<file path="config.mk">
export PLATFORM = ihp-sg13g2
export DESIGN_NAME = bcd_display_scanner
export DESIGN_NICKNAME = d
export VERILOG_FILES = /design/src/rtl/bcd_display_scanner.sv
export SDC_FILE = /design/constraint.sdc
export NUM_CORES = 1
export LEC_CHECK = 0
export ABC_CLOCK_PERIOD_IN_PS = 1600
export BUFFER_PORTS_ARGS = -buffer_cell sg13g2_buf_2
export CAP_MARGIN = 20
export CORE_MARGIN = 25
export CORE_UTILIZATION = 59
export DETAILED_ROUTE_END_ITERATION = 7
export GPL_TIMING_DRIVEN = 1
export PLACE_DENSITY = 0.77
export SYNTH_ARGS = -nofsm -noshare
export SYNTH_HDL_FRONTEND = slang
export SYNTH_SLANG_ARGS = --single-unit
</file>
<file path="constraint.sdc">
create_clock -name clk -period 1.6 [get_ports clk]
set_input_delay 0.08 -clock clk [delete_from_list [all_inputs] [get_ports clk]]
set_output_delay 0.08 -clock clk [all_outputs]
set_load 0.02 [all_outputs]
</file>
<file path="src/rtl/bcd_display_scanner.sv">
// rtl/bcd_display_scanner.sv - binary to BCD converter with time-multiplexed digit scan
// Optional feature macro: LEADING_ZERO_BLANK_EN (blank leading zero digits with code 4'hF)
`timescale 1ns/1ps
module bcd_display_scanner #(
  parameter int NUM_DIGITS  = 4,
  parameter int BIN_WIDTH   = 14,
  parameter int REFRESH_DIV = 50000
) (
  input  logic                  clk,
  input  logic                  rst_n,
  input  logic                  value_valid,
  input  logic [BIN_WIDTH-1:0]  value,
  output logic                  value_ready,
  output logic [3:0]            digit,
  output logic [NUM_DIGITS-1:0] digit_sel,
  output logic                  overflow
);

  localparam int BCD_W  = 4 * NUM_DIGITS;
  localparam int CNT_W  = (REFRESH_DIV > 1) ? $clog2(REFRESH_DIV) : 1;
  localparam int IDX_W  = (NUM_DIGITS > 1) ? $clog2(NUM_DIGITS) : 1;
  localparam int STEP_W = $clog2(BIN_WIDTH + 1);

  function automatic logic [63:0] pow10(input int n);
    logic [63:0] r;
    r = 64'd1;
    for (int i = 0; i < n; i++) r = r * 64'd10;
    return r;
  endfunction

  localparam logic [63:0]          MAX_VAL = pow10(NUM_DIGITS) - 64'd1;
  localparam logic [BIN_WIDTH-1:0] MAX_OP  = MAX_VAL[BIN_WIDTH-1:0];

  typedef enum logic [1:0] {IDLE, CONVERT, DONE} state_t;

  state_t               state;
  logic [BIN_WIDTH-1:0] op_q;
  logic [BCD_W-1:0]     work_q;
  logic [BCD_W-1:0]     disp_q;
  logic [STEP_W-1:0]    steps_q;
  logic                 ovf_work_q;
  logic [CNT_W-1:0]     cnt_q;
  logic [IDX_W-1:0]     idx_q;

  logic [63:0]          value_ext;
  logic                 sat;
  logic [BIN_WIDTH-1:0] operand;
  logic [BCD_W-1:0]     adj;
  logic [BCD_W-1:0]     next_disp;
  logic [IDX_W-1:0]     next_idx;
  logic                 terminal;
  logic [3:0]           next_digit;

  // Values beyond what the display can show are clamped to all nines
  always_comb begin
    value_ext = 64'(value);
    sat       = value_ext > MAX_VAL;
    operand   = sat ? MAX_OP : value;
  end

  // Double-dabble correction: every nibble >= 5 gets +3 before the shift
  always_comb begin
    adj = work_q;
    for (int i = 0; i < NUM_DIGITS; i++) begin
      if (work_q[4*i +: 4] >= 4'd5) adj[4*i +: 4] = work_q[4*i +: 4] + 4'd3;
    end
  end

  // Next display contents and scan position, so the new index sees a freshly latched value
  always_comb begin
    next_disp = (state == DONE) ? work_q : disp_q;
    terminal  = (cnt_q == CNT_W'(REFRESH_DIV - 1));
    next_idx  = idx_q;
    if (terminal) begin
      next_idx = (idx_q == IDX_W'(NUM_DIGITS - 1)) ? '0 : idx_q + IDX_W'(1);
    end
  end

  // Select the nibble to present, optionally replacing leading zeros with the blank code
  always_comb begin
    logic [NUM_DIGITS-1:0] blank;
    logic                  all_zero;
    blank      = '0;
    all_zero   = 1'b1;
    next_digit = 4'd0;
`ifdef LEADING_ZERO_BLANK_EN
    for (int i = NUM_DIGITS - 1; i >= 1; i--) begin
      all_zero = all_zero && (next_disp[4*i +: 4] == 4'd0);
      blank[i] = all_zero;
    end
`endif
    for (int i = 0; i < NUM_DIGITS; i++) begin
      if (IDX_W'(i) == next_idx) next_digit = blank[i] ? 4'hF : next_disp[4*i +: 4];
    end
  end

  // Handshake and conversion sequencer; display and overflow commit together in DONE
  always_ff @(posedge clk or negedge rst_n) begin
    if (!rst_n) begin
      state       <= IDLE;
      op_q        <= '0;
      work_q      <= '0;
      disp_q      <= '0;
      steps_q     <= '0;
      ovf_work_q  <= 1'b0;
      overflow    <= 1'b0;
      value_ready <= 1'b1;
    end else begin
      case (state)
        IDLE: begin
          if (value_valid && value_ready) begin
            op_q        <= operand;
            ovf_work_q  <= sat;
            work_q      <= '0;
            steps_q     <= STEP_W'(BIN_WIDTH);
            value_ready <= 1'b0;
            state       <= CONVERT;
          end
        end
        CONVERT: begin
          work_q  <= {adj[BCD_W-2:0], op_q[BIN_WIDTH-1]};
          op_q    <= op_q << 1;
          steps_q <= steps_q - STEP_W'(1);
          if (steps_q == STEP_W'(1)) state <= DONE;
        end
        DONE: begin
          disp_q      <= work_q;
          overflow    <= ovf_work_q;
          value_ready <= 1'b1;
          state       <= IDLE;
        end
        default: begin
          state       <= IDLE;
          value_ready <= 1'b1;
        end
      endcase
    end
  end

  // Free-running refresh divider and scan index with registered digit outputs
  always_ff @(posedge clk or negedge rst_n) begin
    if (!rst_n) begin
      cnt_q     <= '0;
      idx_q     <= '0;
      digit     <= 4'd0;
      digit_sel <= NUM_DIGITS'(1);
    end else begin
      cnt_q     <= terminal ? '0 : cnt_q + CNT_W'(1);
      idx_q     <= next_idx;
      digit     <= next_digit;
      digit_sel <= NUM_DIGITS'(1) << next_idx;
    end
  end

endmodule

</file>
==> results of run 1 <==
==> registers in the layout, summed over array words and instances (netlist names) <==
name	count
overflow	1
op_q	14
ovf_work_q	1
cnt_q	16
idx_q	2
digit	4
work_q	16
value_ready	1
steps_q	4
digit_sel	4
disp_q	16
state	2
==> layer usage <==
layer   vias up  GRT usage  part of all wire
Metal2     1336      0.177              0.57
Metal4        2          0             0.035
Metal5        -          0            0.0010
Metal3       62     0.0899              0.40
Metal1     1578          -                 -
==> logic make-up after synthesis <==
logic type | count (synthesis)
xor gates and xnor gates | 21
muxes | 32
AOI/OAI and AO/OA | 64
and+or+nand+nor | 149
buffers and inverters | 40
DFF | 81
==> cells in the final DEF, fill, tap and decap left out <==
cell type	Yosys	routed
or4_1	1	1
mux2_1	28	28
dlygate4sd3_1	0	14
nand3_1	12	12
buf_1	11	39
o21ai_1	29	29
dfrbpq_1	81	81
a22oi_1	5	5
or2_1	3	3
nor2_1	54	54
nand3b_1	1	1
inv_1	23	38
nor3_1	18	18
nand2b_2	1	1
xnor2_1	12	12
a21o_1	7	7
nand4_1	4	4
a221oi_1	6	6
xor2_1	9	9
nand2_2	1	2
nor4_1	7	7
a21oi_2	1	1
buf_4	3	1
or3_1	1	1
nor2b_1	4	4
buf_2	1	27
nand2_1	23	22
nor2_2	1	1
buf_8	2	16
a21oi_1	16	16
mux2_2	4	4
nand2b_1	10	10
nor4_2	6	6
and2_1	2	2
==> power by group through the flow <==
| stage | clock network [µW] | logic [µW] | registers [µW] |
|---|---|---|---|
| 2_1_floorplan | 0 | 953 | 3820 |
| 3_3_place_gp | 0 | 1270 | 3870 |
| 3_5_place_dp | 0 | 1310 | 3890 |
| 4_1_cts | 1340 | 1360 | 3860 |
| 5_1_grt | 1430 | 1530 | 3910 |
| 6_report | 1320 | 1360 | 3860 |
==> worst register-to-register path, stage delays in order (launching register included) <==
cell and delay [ns]:
dfrbpq_1 0.20, nor2_1 0.12, nand2_2 0.14, buf_1 0.14, buf_1 0.13, nor3_1 0.09
dlygate4sd3_1 0.39, a21oi_1 0.04, o21ai_1 0.08
==> final cells by class <==
class                   instances  area (µm²)  share of cell area
flip-flops and latches         81        3970               0.484
multi-input cells             266        2880               0.351
repair buffers                 80         757              0.0922
clock buffers                  17         392              0.0478
inverters                      23         125              0.0153
clock inverters                15        81.6             0.00995
==> cell usage after synthesis, drive strengths merged <==
cell,number
nor2b,4
o21ai,29
a22oi,5
xor2,9
nor4,13
a21o,7
nor3,18
nand3,12
a21oi,17
nand2b,11
nand2,24
buf,17
inv,23
and2,2
xnor2,12
or4,1
nor2,55
nand3b,1
a221oi,6
or2,3
dfrbpq,81
nand4,4
mux2,32
or3,1
==> metrics by stage <==
| stage | util | hold WS, ns | worst slack (ns) | instances | total power, µW |
|---|---|---|---|---|---|
| global placement | 0.647 | 0.269 | 0.235 | 436 | 5140 |
| detailed placement | 0.647 | 0.277 | 0.198 | 436 | 5200 |
| CTS | 0.708 | 0.0229 | 0.0796 | 482 | 6560 |
| floorplan | - | 0.177 | 0.373 | 387 | 4770 |
| global route | 0.708 | 0.0311 | 0.0518 | 482 | 6860 |
| finish | 0.708 | 0.0423 | 0.146 | 482 | 6530 |
==> worst paths after layout <==
check,startpoint,endpoint,cells past startpoint
worst max register to register,state[1],op_q[12],8
max in group asynchronous,rst_n,cnt_q[9],3
worst min register to register,op_q[0],op_q[0],2
min in group asynchronous,rst_n,cnt_q[0],2
worst max-delay path,state[1],op_q[12],8
worst min-delay path,value_valid,state[0],3
==> what timing repair did <==
action | CTS | global route
gates resized for setup | 0 | 1
hold buffers | 14 | 0
endpoints found under the hold margin | 13 | 0
setup endpoints to repair | 0 | 1
==> out/metrics.csv, run 1 <==
stage,metric,value,unit
run_status,status,"complete, but fails checks",
run_status,violations,fanout limit,
drt,num_vias,2978,
final_layout,n_antenna_cell,0,
logic_synthesis,synth_area_leaders,"dfrbpq_1 56%, mux2_1 7.1%, nor2_1 5.5%",
logic_synthesis,avgSynthCellArea,18.5,µm²
pwr,ir_drop,9.78,mV
worst_setup_path,crit_top_cell,buf_1,
pwr,clkPwrFrac,0.201,
logic_synthesis,synth_cell_types,33,
cts,cts_tree,built,
placement,globalplace.congestion,0.482,
logic_synthesis,synth_top_area_share,0.555,
cts,cts_buffers,17,
worst_setup_path,r2r_setup_slack,0.15,ns
logic_synthesis,syn-cell-area,0.00715,mm²
drt,wl_per_cell,24.1,µm
cts,worstSkewPairLatency,0.34,ns
worst_setup_path,cp.required,1.81,ns
cts,clockBufferDepth,2,
logic_synthesis,synth_comb_area_leader,simple AND/OR/NAND/NOR gates,
cts,clkSinkCount,81,
pwr,power_frac_seq,0.591,
die,die_x,160,µm
worst_setup_path,critPathSlowestCell,dlygate4sd3_1,
die,core.rowCount,28,
drt,dr.first_iter.drc_count,248,
drt,drtPass1Iterations,4,
timing,drv_fanout,1,
flow_run,cap_violations,0,
timing,max_freq,0.688,GHz
placement,port_buffers,26,
grt,grt-ovfl-total,0,
grt,antenna_found_initial,0,
min_path,hp-class,input pin to flop,
worst_setup_path,critPathMaxStageDelay,0.39,ns
pwr,p_int,4980,µW
cts,clockRootBuffer,buf_4,
pwr,power_frac_comb,0.207,
pwr,power.switching,1550,µW
timing,slew_viol_final,0,
drt,via_per_inst,6.18,
logic_synthesis,synth.net_count,404,
timing,layout_min_cycle_time,1.45,ns
drt,totalWireLength,11.6,mm
worst_setup_path,start_kind,flop,
final_layout,final_area,0.00820,mm²
worst_setup_path,crit_type,flop to flop,
worst_setup_path,worst_ep_arrival_time,1.66,ns
cts,cts_setup_buffers,0,
final_layout,fillers,509,
die,fp.dieArea,0.0256,mm²
drt,route.metal4.wl,404,µm
die,io_pins,27,
pwr,p_leak,0.266,µW
die,start_util,0.617,
logic_synthesis,synth_warnings,1,
logic_synthesis,synth-compound-area-share,0.0913,
drt,metal2_length,6.57,mm
die,die_h,160,µm
worst_setup_path,critPathTopFamily,buffers and inverters,
placement,placed_area,0.00750,mm²
pwr,sw_frac_of_total,0.238,
grt,grt_pass1_vias,3024,
grt,grtUsageTotal,0.0643,
logic_synthesis,synth_simple_gate_area_share,0.186,
logic_synthesis,yosys.area.top_type,dfrbpq_1,
worst_setup_path,cp-end-kind,flop,
logic_synthesis,yosysSeqAreaShare,0.555,
timing,skew,0.00218,ns
logic_synthesis,muxShareOfSynthArea,0.0822,
grt,grt_pass1_wl,19.1,mm
final_layout,syn2layout_area_growth,14.7,%
worst_setup_path,cp_max_fo,7,
drt,postRouteAntennaNets,0,
timing,worstMarginPinSlew,0.300,ns
placement,hpwl,8.45,mm
worst_setup_path,crit_path_cell_trace,"nor2_1, nand2_2, buf_1, buf_1, nor3_1, dlygate4sd3_1, a21oi_1, o21ai_1",
final_layout,drive_above_1_share,0.122,
die,n_tap_cell,0,
logic_synthesis,synthCells,387,
pwr,powerDensity,796,mW/mm²
timing,max_slew_margin,0.880,
timing,period_share,0.909,
timing,rsz0062_at_grt,no,
grt,grt_max_degree,17,
cts,htreeDepth,4,
cts,clkTransAtPathRegs,0.03,ns
final_layout,fin_nets,486,
logic_synthesis,synth_seq_cells,81,
worst_setup_path,crit_buf_inv,3,
timing,tns,0,ns
drt,metal3_length,4.62,mm
timing,finalSetupViolCount,0,
timing,hold_viol_final,0,
drt,drc,0,
logic_synthesis,synth_xor_area_frac,0.0426,
die,core_area,0.0116,mm²
No activity file was read; power rests on OpenSTA's default activity.
==> inputs of run 2 (changes only) <==
- PLACE_DENSITY: 0.77 -> 0.88
- SKIP_LAST_GASP: not set -> 1
==> run 2 against run 1 <==
  * The run still ends with fanout limit unresolved
  * Sequential share of layout area grew 0.13 points
  * Wire length grew 7.4%
  * Fmax shrank 1.2%
  * Global-route usage grew 0.37 points
  * Clock-buffer cell count is the same
  * First-iteration DRC count shrank 1.6%
  * Worst hold slack gained 0.055 ns
  * Power grew 0.56%
  * Core utilization shrank 0.19 points
  * Non-clock buffer count shrank 4
  * Cell area shrank 0.27%
  * Highest routed layer unchanged
==> out/metrics.csv, run 2 (synthesis results as in run 1) <==
stage,metric,value,unit
final_layout,n_antenna_cell,0,
timing,tns,0,ns
drt,num_vias,3176,
timing,max_slew_margin,0.887,
pwr,powerDensity,803,mW/mm²
die,core_area,0.0116,mm²
grt,grt_pass1_wl,20.0,mm
final_layout,seqCellArea,0.00397,mm²
cts,cts-resized-gates,0,
drt,route.metal4.wl,807,µm
drt,drtPass1Iterations,4,
die,io_pins,27,
timing,slew_viol_final,0,
final_layout,fin_nets,482,
die,die_h,160,µm
final_layout,top_regs,"cnt_q x16, disp_q x16, work_q x16",
worst_setup_path,reg2reg_to,digit[2],
worst_setup_path,r2r_start,cnt_q[0],
worst_setup_path,crit_end,digit[2],
die,start_util,0.617,
worst_setup_path,crit_type,flop to flop,
cts,clockBufferDepth,2,
worst_setup_path,critPathTopFamily,simple AND/OR/NAND/NOR gates,
worst_setup_path,start_kind,flop,
grt,top_usage_layer,Metal2,
cts,clockRootBuffer,buf_4,
worst_setup_path,crit_buf_inv,1,
final_layout,final_cell_mix,"81 x dfrbpq_1, 54 x nor2_1, 38 x inv_1",
timing,finalSetupViolCount,0,
pwr,p_leak,0.277,µW
timing,drv_fanout,1,
drt,metal3_length,4.92,mm
die,core.rowCount,28,
grt,gr-usage-metal4,0.000523,
placement,globalplace.congestion,0.481,
drt,metal2_length,6.69,mm
cts,cts_tree,built,
final_layout,mostFrequentLayoutCell,dfrbpq_1,
final_layout,fillers,458,
worst_setup_path,path_depth,6,
timing,skew,0.00623,ns
grt,grt_max_degree,17,
die,n_tap_cell,0,
cts,cts_buffers,17,
run_status,status,"complete, but fails checks",
worst_setup_path,critPathMaxStageDelay,0.24,ns
grt,antenna_found_initial,0,
timing,hold_viol_final,0,
die,fp.dieArea,0.0256,mm²
final_layout,drive_above_1_share,0.123,
placement,port_buffers,26,
cts,clkSinkCount,81,
cts,holdBufCountCts,14,
pwr,ir_drop,8.07,mV
drt,totalWireLength,12.5,mm
grt,grtUsageTotal,0.0680,
timing,worstMarginPinSlew,0.283,ns
die,die_x,160,µm
drt,wl_per_cell,26.1,µm
worst_setup_path,critPathSlowestCell,dfrbpq_1,
final_layout,syn2layout_area_growth,14.4,%
cts,clkTransAtPathRegs,0.03,ns
worst_setup_path,crit_path_cell_trace,"nand4_1, nand2b_2, nor2_2, buf_1, mux2_1, nor4_2",
placement,hpwl,8.76,mm
worst_setup_path,startpoint,cnt_q[0],
grt,grt_pass1_vias,3060,
flow_run,cap_violations,0,
worst_setup_path,cp_max_fo,8,
cts,cts_setup_buffers,0,
final_layout,utilization,0.706,
worst_setup_path,cp.required,1.80,ns
timing,layout_min_cycle_time,1.47,ns
timing,rsz0062_at_grt,no,
grt,gr-usage-metal2,0.189,
drt,drc,0,
drt,postRouteAntennaNets,0,
timing,period_share,0.920,
drt,dr.first_iter.drc_count,244,
timing,max_freq,0.679,GHz
worst_setup_path,worst_ep_arrival_time,1.67,ns
cts,htreeDepth,4,
worst_setup_path,r2r_setup_slack,0.13,ns
worst_setup_path,rr_worst_depth,6,
cts,worstSkewPairLatency,0.34,ns
worst_setup_path,cp-end-kind,flop,
grt,use_metal3,0.0937,
final_layout,multiInputGateArea,0.00288,mm²
run_status,violations,fanout limit,
grt,grt-ovfl-total,0,
drt,via_per_inst,6.64,
min_path,hp-class,input pin to flop,
==> run 2: cell count changes in the layout (fill, tap and decap cells not counted) <==
cell | previous run | this run
buf_2 | 27 | 28
buf_1 | 39 | 33
nand2_1 | 22 | 23
nand2_2 | 2 | 1
dlygate4sd3_1 | 14 | 15
==> run 2: worst register-to-register path, stage delays in order (launching register included) <==
cell and delay (ns):
dfrbpq_1 0.24, nand4_1 0.22, nand2b_2 0.20, nor2_2 0.16, buf_1 0.20, mux2_1 0.21
nor4_2 0.11
==> run 2: per-layer routing <==
metal | up-vias | part of all wire
Metal5 | - | 0.0039
Metal1 | 1570 | -
Metal3 | 139 | 0.39
Metal4 | 5 | 0.065
Metal2 | 1462 | 0.54
==> run 2: final cells by class <==
type | count | share of cell area
repair buffers | 76 | 0.0903
clock inverters | 15 | 0.00998
multi-input cells | 266 | 0.352
clock buffers | 17 | 0.0479
inverters | 23 | 0.0153
flip-flops and latches | 81 | 0.485
==> run 2: how the worst min path moves through the flow <==
stage	startpoint	to	slack [ns]	depth (start not counted)
CTS	value[8]	op_q[8]	0.005	3
global route	value_valid	steps_q[0]	0.09	4
global placement	op_q[11]	op_q[12]	0.27	2
finish	value_valid	steps_q[0]	0.1	4
floorplan	rst_n	cnt_q[0]	0.18	0
detailed placement	op_q[0]	op_q[0]	0.28	2
==> run 2: per-stage QoR <==
stage	area [µm²]	hold WS (ns)	instances	worst slack (ns)	power, µW
after global placement	7460	0.274	431	0.256	5110
after detailed placement	7460	0.275	431	0.185	5200
final	8180	0.0976	478	0.128	6570
after global routing	8180	0.0917	478	0.0176	6880
after floorplan	7150	0.177	387	0.373	4770
after CTS	8160	0.00544	477	0.146	6550
==> run 2: where the power goes <==
group          switching, µW  total, µW  internal, µW
registers                284       3860          3570
logic                    770       1390           617
clock network            541       1320           782
total                   1600       6570          4970
